$ cat config.mk
export PLATFORM = ihp-sg13g2
export DESIGN_NAME = regfile_write_arbiter
export DESIGN_NICKNAME = d
export VERILOG_FILES = /design/src/rtl/regfile_write_arbiter.sv
export SDC_FILE = /design/constraint.sdc
export NUM_CORES = 1
export LEC_CHECK = 0
export ABC_CLOCK_PERIOD_IN_PS = 1100
export BUFFER_PORTS_ARGS = -buffer_cell sg13g2_buf_4
export CELL_PAD_IN_SITES_DETAIL_PLACEMENT = 1
export CELL_PAD_IN_SITES_GLOBAL_PLACEMENT = 1
export CORE_MARGIN = 24
export CORE_UTILIZATION = 39
export CTS_CLUSTER_SIZE = 4
export DETAILED_ROUTE_END_ITERATION = 6
export GPL_ROUTABILITY_DRIVEN = 0
export PLACE_DENSITY = 0.86
export SYNTH_ARGS = -nofsm -noshare
export SYNTH_HDL_FRONTEND = slang
export SYNTH_SLANG_ARGS = --single-unit
$ cat constraint.sdc
create_clock -name clk -period 1.1 [get_ports clk]
set_clock_uncertainty 0.15 [all_clocks]
set_input_delay 0.22 -clock clk [delete_from_list [all_inputs] [get_ports clk]]
set_output_delay 0.22 -clock clk [all_outputs]
set_load 0.02 [all_outputs]
$ cat src/rtl/regfile_write_arbiter.sv
// Round-robin arbiter sharing the register file's single write port between
// requester A (ALU writeback) and requester B (load writeback).
module regfile_write_arbiter #(
  parameter int WORD_LENGTH      = 8,
  parameter int ADDR_WIDTH       = 3,
  parameter int ZERO_REG_PROTECT = 0,
  parameter int CNT_WIDTH        = 8
) (
  input  logic                   clk,
  input  logic                   reset,
  input  logic                   a_valid,
  input  logic [ADDR_WIDTH-1:0]  a_addr,
  input  logic [WORD_LENGTH-1:0] a_data,
  output logic                   a_ready,
  input  logic                   b_valid,
  input  logic [ADDR_WIDTH-1:0]  b_addr,
  input  logic [WORD_LENGTH-1:0] b_data,
  output logic                   b_ready,
  output logic                   reg_Write,
  output logic [ADDR_WIDTH-1:0]  Write_Register,
  output logic [WORD_LENGTH-1:0] Write_Data,
  output logic                   last_grant,
  output logic [CNT_WIDTH-1:0]   conflict_count
);

  typedef enum logic {
    REQ_A = 1'b0,
    REQ_B = 1'b1
  } req_e;

  req_e                   rr_ptr;
  logic                   a_xfer;
  logic                   b_xfer;
  logic                   any_xfer;
  logic                   drop_write;
  logic [ADDR_WIDTH-1:0]  gnt_addr;
  logic [WORD_LENGTH-1:0] gnt_data;

  // The pointer only matters when both requesters contend.
  always_comb begin
    // NOTE: default every output first so no path leaves one unassigned (which would infer a latch).
    a_ready = 1'b0;
    b_ready = 1'b0;
    if (!reset) begin
      if (a_valid && (!b_valid || rr_ptr == REQ_A)) begin
        a_ready = 1'b1;
      end else if (b_valid) begin
        b_ready = 1'b1;
      end
    end
  end

  assign a_xfer     = a_valid & a_ready;
  assign b_xfer     = b_valid & b_ready;
  assign any_xfer   = a_xfer | b_xfer;
  assign gnt_addr   = b_xfer ? b_addr : a_addr;
  assign gnt_data   = b_xfer ? b_data : a_data;
  assign drop_write = (ZERO_REG_PROTECT != 0) && (gnt_addr == '0);

  always_ff @(posedge clk or posedge reset) begin
    if (reset) begin
      reg_Write      <= 1'b0;
      Write_Register <= '0;
      Write_Data     <= '0;
      last_grant     <= 1'b0;
      conflict_count <= '0;
      rr_ptr         <= REQ_A;
    end else begin
      // NOTE: sequential state uses non-blocking assignments so every register samples pre-edge values.
      reg_Write <= any_xfer && !drop_write;
      if (any_xfer) begin
        Write_Register <= gnt_addr;
        Write_Data     <= gnt_data;
        last_grant     <= b_xfer;
        rr_ptr         <= b_xfer ? REQ_A : REQ_B;
      end
      // Saturate rather than wrap so a long stall never reads as a short one.
      if (a_valid && b_valid && conflict_count != '1) begin
        conflict_count <= conflict_count + CNT_WIDTH'(1);
      end
    end
  end

endmodule

==> reports/results.env, run 1 <==
TIMING.MAX_SLEW.REL_SLACK=0.8999
COUNT_OF_UNRESOLVED_DRC_VIOLATIONS_AFTER_ROUTING=0
WORST_HOLD_PATH_TYPE='input port to register'
SUM_OF_METAL3_WIRE_SEGMENT_LENGTHS_AFTER_DETAILED_ROUTING_UM=2477
MAX_CAP_VIOL_COUNT=0
HTREE_NUM_LEVELS=2
DIE_W_UM=123.6
RATIO_OF_CELLS_WITH_DRIVE_ABOVE_1_IN_THE_FINAL_LAYOUT=0.3564
FINALHOLDVIOLATIONS=0
SYNTH_TOP_CELL_BY_AREA='sg13g2_dfrbpq_1'
SYN_TO_FINAL_GROWTH_PCT=44.17
FINALSETUPVIOLCOUNT=0
POST_ROUTE_SETUP_SLACK_NS=0.03686
CRITICAL_PATH.STARTPOINT_TYPE='input port'
IO-PIN-COUNT=49
CPPEAKSTAGEDELAY_NS=0.15
CRITICAL_PATH_CELL_COUNT=4
GRT_ANTENNA_BEFORE_REPAIR=0
REGTOREGSETUPSLACK_NS=0.05
PLACEABLECOREAREA_UM2=5412
ANTENNA_VIOLATING_NETS_POST_ROUTE=0
WORST_SETUP_PATH_ENDPOINT='a_ready'
CTS_TREE='done'
CP_TOP_FAMILY='simple AND/OR/NAND/NOR gates'
CRITICAL-PATH-SLOWEST-CELL='sg13g2_nor2b_2'
CTS_MAX_PATH_BUFFERS=2
POST_SYNTH_INSTANCE_AREA_UM2=2226
YOSYS.AREA.TOP_TYPE_SHARE=0.4841
PLACE_WS_NS=-0.01904
REQUIRED_NS=0.73
FINAL.MIN_CLOCK_PERIOD_NS=1.063
VIAS_PER_CELL=6.040
DR.FIRST_ITER.DRC_COUNT=47
CHIP_HEIGHT_UM=123.6
OUTCOME='finished, final reports clean'
SYNTH.LIB_CELLS_USED.DISTINCT=21
DP_HPWL_UM=4923
YOSYS_WARNINGS=1
TOP_LAYER_USED='Metal4'
CRIT-REG2REG-CAPTURE='Write_Data[2]'
IRDROPWORSTVDD_mV=8.483
REGTOREGSTARTPOINT='rr_ptr'
POWER_LEAKAGE_uW=0.1396
FIRST_PASS_GRT_WIRE_LENGTH_UM=9165
TOTAL_DIE_AREA_UM2=15270
SYN_NETS=150
GRT_MAX_DEGREE=9
GRT_UTIL_ALL_LAYERS=0.05480
DETAILROUTE.VIA_COUNT=1220
WORSTPATHBUFFERINVERTERCOUNT=2
CRITICAL_PATH_PEAK_FANOUT=5
WORSTSETUPSTARTPOINT='a_valid'
ACHIEVABLE-FREQUENCY_MHz=940.6
WL_PER_CELL_UM=29.62
WL_METAL2_UM=3386
DETAILEDROUTE.FIRSTPASSITERATIONCOUNT=4
POWERDENSITY_nW_PER_UM2=788.5
R2R_CELLS=5
FIRST_GLOBAL_VIAS=1300
ROWS=19
INSERTION_DELAY_NS=0.20
TRITONCTS.NUM_BUFFERS=5
NNETSFINAL=228
INITIAL_UTILIZATION=0.4113
PLACE.PORT_BUFFERS=48
POST_SYNTH.CELL_AREA_AVG_UM2=17.95
NUM_TAP_CELLS=0
CP-END-KIND='output pin'
TOTAL_POWER_uW=2531
CP_DATA_ARRIVAL_TIME_NS=0.69
CRITICALPATHCATEGORY='input port to output pin'
WORSTPATHCELLLIST='buf_4 > nor2b_2 > and2_2 > buf_8'
ROUTE.METAL4.WL_UM=119
WORSTMARGINPINSLEW_NS=0.2509
CLOCK-SINKS=22
PERIOD_UTILIZATION_POST_ROUTE=0.9665
CLK_ROOT_BUFFER_CELL='sg13g2_buf_4'
REPORT.FINAL.SLEW_VIOL_COUNT=0
GRT_REMAINING_OVERFLOW=0
SYNTH-SEQ-CELLS=22
SEQ_TOTAL_AREA_YOSYS=0.4841
WL_UM=5983
SYNTHESIS.INSTANCES=124
CLKTRANSATPATHREGS_NS=0.04
UNREPAIRED_SETUP_ENDPOINTS_AFTER_GLOBAL_ROUTING='true'
SYNTH.TOP_CELLS.BY_AREA='sg13g2_dfrbpq_1 (48%), sg13g2_and3_1 (14%), sg13g2_a221oi_1 (7.2%)'
FINAL_CELL_UTILIZATION_OF_THE_CORE=0.5930
WORSTHOLDSTART='a_valid'
ANTENNA_CELLS_INSERTED=0
MAX_FANOUT_VIOLATION_COUNT=0
## synthesized netlist by cell type, drive strengths merged
library cell  count
and3             24
dfrbpq           22
inv              13
a221oi           11
or3              11
buf               9
a21oi             7
nor2              5
and2              3
mux2              3
nand2             3
nand4             3
nor2b             3
nand2b            2
or2               2
a21o              1
and4              1
o21ai             1
## area by class of cell
class / instances / area, um^2
fill: 372 / 2203
sequential: 22 / 1081
timing repair buffer: 80 / 1011
multi-input combinational: 80 / 963.4
clock buffer: 5 / 72.58
inverter: 13 / 70.76
clock inverter: 2 / 10.89
## what timing repair did
action / 4_1_cts / 5_1_grt
gates resized for setup: 5 / 4
pin swaps: 0 / 4
hold buffers: 0 / 0
setup endpoints to repair: 2 / 5
setup buffers: 4 / 3
## report_power, final
part / total (uW) / switching, uW / internal [uW]
Sequential: 1430 / 107 / 1330
Clock: 357 / 184 / 173
Combinational: 740 / 350 / 389
## state kept, by name (all words and copies together) (netlist names)
register	cells
reg_Write	1
rr_ptr	1
last_grant	1
Write_Register	3
Write_Data	8
conflict_count	8
## worst min-delay path by stage
stage / endpoint / cells past startpoint
2_1_floorplan: rr_ptr / 1
3_3_place_gp: rr_ptr / 1
3_5_place_dp: rr_ptr / 1
4_1_cts: conflict_count[0] / 3
5_1_grt: conflict_count[0] / 3
6_report: conflict_count[0] / 3
## metrics by stage
step | hold WS, ns | setup TNS (ns) | cell area [um^2] | std cells
2_1_floorplan | 0.1210 | 0 | 2226 | 124
3_3_place_gp | 0.1346 | -0.001624 | 3045 | 189
3_5_place_dp | 0.1543 | -0.1077 | 3045 | 189
4_1_cts | 0.08261 | 0 | 3182 | 200
5_1_grt | 0.07545 | -0.01952 | 3210 | 202
6_report | 0.08369 | 0 | 3210 | 202
## layout by cell type (no fill, tap or decap)
master,count
sg13g2_a21o_1,1
sg13g2_a21oi_1,7
sg13g2_a221oi_1,11
sg13g2_and2_1,1
sg13g2_and2_2,2
sg13g2_and3_1,24
sg13g2_and4_1,1
sg13g2_buf_1,22
sg13g2_buf_2,5
sg13g2_buf_4,54
sg13g2_buf_8,4
sg13g2_dfrbpq_1,20
sg13g2_dfrbpq_2,2
sg13g2_inv_1,15
sg13g2_mux2_1,3
sg13g2_nand2_1,2
sg13g2_nand2_2,1
sg13g2_nand2b_1,1
sg13g2_nand2b_2,1
sg13g2_nand4_1,3
sg13g2_nor2_1,5
sg13g2_nor2b_2,3
sg13g2_o21ai_1,1
sg13g2_or2_1,2
sg13g2_or3_1,11
## tightest hold or removal path, delay by kind of cell
| family | cells | cell delay, ns |
|---|---|---|
| AOI/OAI and AO/OA | 2 | 0.10 |
| buffers and inverters | 1 | 0.07 |
## layer usage
layer   vias up  GRT usage
Metal5        -          0
Metal4        0          0
Metal3       14    0.08242
Metal2      587     0.1440
Metal1      619          -
## cell families after synthesis
family / Yosys count / synth area share
mux: 3 / 0.02445
compound gates: 20 / 0.1100
flops: 22 / 0.4841
buf+inv: 22 / 0.08639
simple gates: 57 / 0.2950
Note: power is estimated with default switching activity, not from simulation.
==> inputs of run 2 (changes only) <==
==> config.mk (replaced) <==
export PLATFORM = ihp-sg13g2
export DESIGN_NAME = regfile_write_arbiter
export DESIGN_NICKNAME = d
export VERILOG_FILES = /design/src/rtl/regfile_write_arbiter.sv
export SDC_FILE = /design/constraint.sdc
export NUM_CORES = 1
export LEC_CHECK = 0
export ABC_AREA = 1
export ABC_CLOCK_PERIOD_IN_PS = 1100
export CELL_PAD_IN_SITES_DETAIL_PLACEMENT = 1
export CELL_PAD_IN_SITES_GLOBAL_PLACEMENT = 1
export CORE_MARGIN = 24
export CORE_UTILIZATION = 45
export CTS_CLUSTER_SIZE = 4
export DETAILED_ROUTE_END_ITERATION = 6
export DONT_BUFFER_PORTS = 1
export GPL_ROUTABILITY_DRIVEN = 0
export PLACE_DENSITY = 0.85
export SETUP_SLACK_MARGIN = 0.5
export SYNTH_ARGS = -nofsm -noshare
export SYNTH_HDL_FRONTEND = slang
export SYNTH_SLANG_ARGS = --single-unit
==> run 2 against run 1 <==
Effect of this change: the flow now finishes with violations (hold timing, setup timing); setup slack lost 0.20 ns; critical path depth grew 3; worst hold slack got worse by 0.10 ns; largest cell class unchanged; critical endpoint is now conflict_count[1]; critical path type is now register to register.
==> reports/results.env, run 2 <==
SYNTH-SEQ-CELLS=22  # unchanged
POWER_LEAKAGE_uW=0.08265  # -41%
REQUIRED_NS=1.04  # +0.31 ns
GRT_MAX_DEGREE=9  # unchanged
CRITICAL_PATH_PEAK_FANOUT=8  # +3
CLKTRANSATPATHREGS_NS=0.08  # +0.04 ns
INITIAL_UTILIZATION=0.4798  # +0.06846
WORSTMARGINPINSLEW_NS=0.2307  # -0.02025 ns
TRITONCTS.NUM_BUFFERS=5  # unchanged
PLACEABLECOREAREA_UM2=3861  # -29%
SYNTH.TOP_CELLS.BY_COUNT='sg13g2_inv_1 (24), sg13g2_dfrbpq_1 (22), sg13g2_nand2_1 (18)'
TOTAL_POWER_uW=2362  # -6.7%
IRDROPWORSTVDD_mV=7.217  # -15%
CRIT-REG2REG-CAPTURE='conflict_count[1]'
SYNTH.LIB_CELLS_USED.DISTINCT=19  # -9.5%
SYN_TO_FINAL_GROWTH_PCT=43.00
ACHIEVABLE-FREQUENCY_MHz=791.4  # -16%
OUTCOME='complete, but fails checks'
CRITICAL-PATH-SLOWEST-CELL='sg13g2_dfrbpq_2'
REGTOREGSETUPSLACK_NS=-0.16  # -0.21 ns
MAIN_COMBINATIONAL_CELL_FAMILY_BY_AREA_AFTER_SYNTHESIS='simple AND/OR/NAND/NOR gates'
IO-PIN-COUNT=49  # unchanged
MAX_FANOUT_VIOLATION_COUNT=0  # unchanged
YOSYS_WARNINGS=1  # unchanged
TOTAL_DIE_AREA_UM2=12580  # -18%
SEQ_TOTAL_AREA_YOSYS=0.5819  # +0.09781
WORSTPATHCELLLIST='nand3_1 > nor3_2 > nand4_1 > buf_4 > buf_1 > nand3_1 > nand2_1'
SYNTH-SIMPLE-AREA-SHARE=0.1705  # -0.1246
FINALHOLDVIOLATIONS=2  # +2
VIAS_PER_CELL=6.380  # +5.6%
ANTENNA_CELLS_INSERTED=0  # unchanged
WL_UM=6004  # +0.35%
YS.FLOP_TYPE='sg13g2_dfrbpq_1'
CLK_ROOT_BUFFER_CELL='sg13g2_buf_2'
PERIOD_UTILIZATION_POST_ROUTE=1.149  # +0.1823
COUNT_OF_UNRESOLVED_DRC_VIOLATIONS_AFTER_ROUTING=0  # unchanged
HTREE_NUM_LEVELS=2  # unchanged
MAX_CAP_VIOL_COUNT=0  # unchanged
CRITICAL_PATH.STARTPOINT_TYPE='register'
DR.FIRST_ITER.DRC_COUNT=115  # +140%
ROWS=16  # -3
GRT_UTIL_ALL_LAYERS=0.05784  # +0.003037
SYNTHESIS.INSTANCES=115  # -7.3%
RATIO_OF_CELLS_WITH_DRIVE_ABOVE_1_IN_THE_FINAL_LAYOUT=0.4494  # +0.09293
POWERDENSITY_nW_PER_UM2=891.8  # +13%
DETAILROUTE.VIA_COUNT=1008  # -17%
CTS_TREE='done'
CPPEAKSTAGEDELAY_NS=0.21  # +0.06 ns
NUM_TAP_CELLS=0  # unchanged
FIN_WORST_HOLD_SLACK_NS=-0.01711  # -0.1008 ns
CTS_MAX_PATH_BUFFERS=2  # unchanged
YOSYS.AREA.TOP_TYPE_SHARE=0.5819  # +0.09781
REGTOREGSTARTPOINT='conflict_count[0]'
SYNTH.AREA.MUX_SHARE=0  # -0.02445
WL_PER_CELL_UM=38.00  # +28%
POST_SYNTH_INSTANCE_AREA_UM2=1853  # -17%
SYNTH_TOP_CELL_BY_AREA='sg13g2_dfrbpq_1'
REPORT.FINAL.SLEW_VIOL_COUNT=0  # unchanged
POST_SYNTH.CELL_AREA_AVG_UM2=16.11  # -10%
CP-END-KIND='register'
GRT_ANTENNA_BEFORE_REPAIR=0  # unchanged
SYNTH.TOP_CELLS.BY_AREA='sg13g2_dfrbpq_1 (58%), sg13g2_inv_1 (7.1%), sg13g2_nand2_1 (7.1%)'
DP_HPWL_UM=3737  # -24%
ANTENNA_VIOLATING_NETS_POST_ROUTE=0  # unchanged
NNETSFINAL=183  # -20%
FINALSETUPVIOLCOUNT=16  # +16
LAYOUT.CELLS.MOST_COMMON_LIST='sg13g2_inv_1 (22), sg13g2_dfrbpq_2 (21), sg13g2_buf_1 (16)'
FIRST_PASS_GRT_WIRE_LENGTH_UM=7452  # -19%
FIRST_GLOBAL_VIAS=970  # -25%
SYNTH_COMPOUND_GATE_AREA_SHARE=0.1399  # +0.02984
UNREPAIRED_SETUP_ENDPOINTS_AFTER_GLOBAL_ROUTING='true'
SYN_NETS=141  # -6.0%
PLACE.PORT_BUFFERS=0  # -100%
GRT_REMAINING_OVERFLOW=0  # unchanged
FINAL.MIN_CLOCK_PERIOD_NS=1.264  # +0.2005 ns
INSERTION_DELAY_NS=0.20  # about the same
FINAL_CELL_UTILIZATION_OF_THE_CORE=0.6861  # +0.09306
CLOCK-SINKS=22  # unchanged
WORST_HOLD_PATH_TYPE='input port to asynchronous set/reset pin'
LAYOUT.CELLS.MOST_COMMON='sg13g2_inv_1'
CRITICALPATHCATEGORY='register to register'
TIMING.MAX_SLEW.REL_SLACK=0.9080  # +0.008074
CHIP_HEIGHT_UM=112.2  # -9.2%
CRITPATHMOSTFREQUENTCELL='sg13g2_nand3_1'
POST_ROUTE_SETUP_SLACK_NS=-0.1636  # -0.2005 ns
PLACE_WS_NS=-0.06614  # -0.04710 ns
SYNTH_XOR_AREA_FRAC=0.01567  # +0.01567
LAYOUT_TOP_REGISTERS='Write_Data: 8 flops, conflict_count: 8 flops, Write_Register: 3 flops'
MOST_USED_STANDARD_CELL_BY_INSTANCE_COUNT_AFTER_SYNTHESIS='sg13g2_inv_1'
DIE_W_UM=112.2  # -9.2%
VIOLATIONS_IN_THE_FINAL_REPORTS='hold timing, setup timing'
DETAILEDROUTE.FIRSTPASSITERATIONCOUNT=4  # unchanged
R2R_CELLS=7  # +2
CP_DATA_ARRIVAL_TIME_NS=1.21  # +0.52 ns
-- run 2: cell types whose count changed after synthesis, sizes merged, moves of 3 or more --
cell	before	now
mux2	3	0
a21oi	7	3
nand3	0	9
inv	13	24
nand2	3	19
a22oi	0	11
nor2b	3	0
o21ai	1	11
or3	11	0
a221oi	11	0
and3	24	0
buf	9	4
nor3	0	4
and2	3	0
-- run 2: critical path: cells and delay by family, from the launching register on --
kind | cells | cell delay [ns]
simple gates | 5 | 0.55
buf+inv | 2 | 0.24
flops | 1 | 0.21
-- run 2: where the power goes --
part           switching [uW]  total [uW]  internal, uW
clock                     188         295           107
sequential                132        1460          1330
combinational             297         607           310
-- run 2: logic make-up after synthesis --
family	after synthesis
AOI/OAI and AO/OA	26
DFF	22
buffers and inverters	28
xor gates and xnor gates	2
and+or+nand+nor	37
-- run 2: metal layers --
| metal | vias up | global-route usage | wire (um) |
|---|---|---|---|
| Metal4 | 8 | 0.002289 | 499 |
| Metal2 | 474 | 0.1671 | 3525 |
| Metal1 | 476 | - | - |
| Metal5 | - | 0 | 13 |
| Metal3 | 50 | 0.07393 | 1966 |
-- run 2: cell type report --
type                            count  area (um^2)
Clock buffer                        6        52.62
Fill cell                         242         1212
Clock inverter                      2        10.89
Timing Repair Buffer               39        644.1
Sequential cell                    22         1116
Multi-Input combinational cell     65        662.3
Inverter                           24        163.3
-- run 2: through the flow --
step	cell area (um^2)	instances	TNS (ns)
after floorplan	1950	115	-0.03114
after global placement	2045	130	0
after detailed placement	2045	130	-0.3433
after CTS	2391	150	-0.3328
after global routing	2649	158	-2.558
final	2649	158	-1.384
-- run 2: repair_timing --
item,in CTS,in global routing
endpoints found under the setup margin,45,45
hold endpoints to repair,3,7
resized for setup,47,26
setup buffers,12,8
gates cloned,0,0
pin swaps,6,8
-- run 2: worst max path at each step --
stage | from | to | slack (ns) | cells after the start
after detailed placement | conflict_count[0] | conflict_count[3] | -0.07 | 7
after CTS | rr_ptr | b_ready | -0.05 | 4
after global routing | conflict_count[1] | conflict_count[1] | -0.27 | 7
final | conflict_count[0] | conflict_count[1] | -0.16 | 7
after floorplan | conflict_count[0] | conflict_count[4] | -0.01 | 7
after global placement | conflict_count[0] | conflict_count[0] | 0.02 | 7
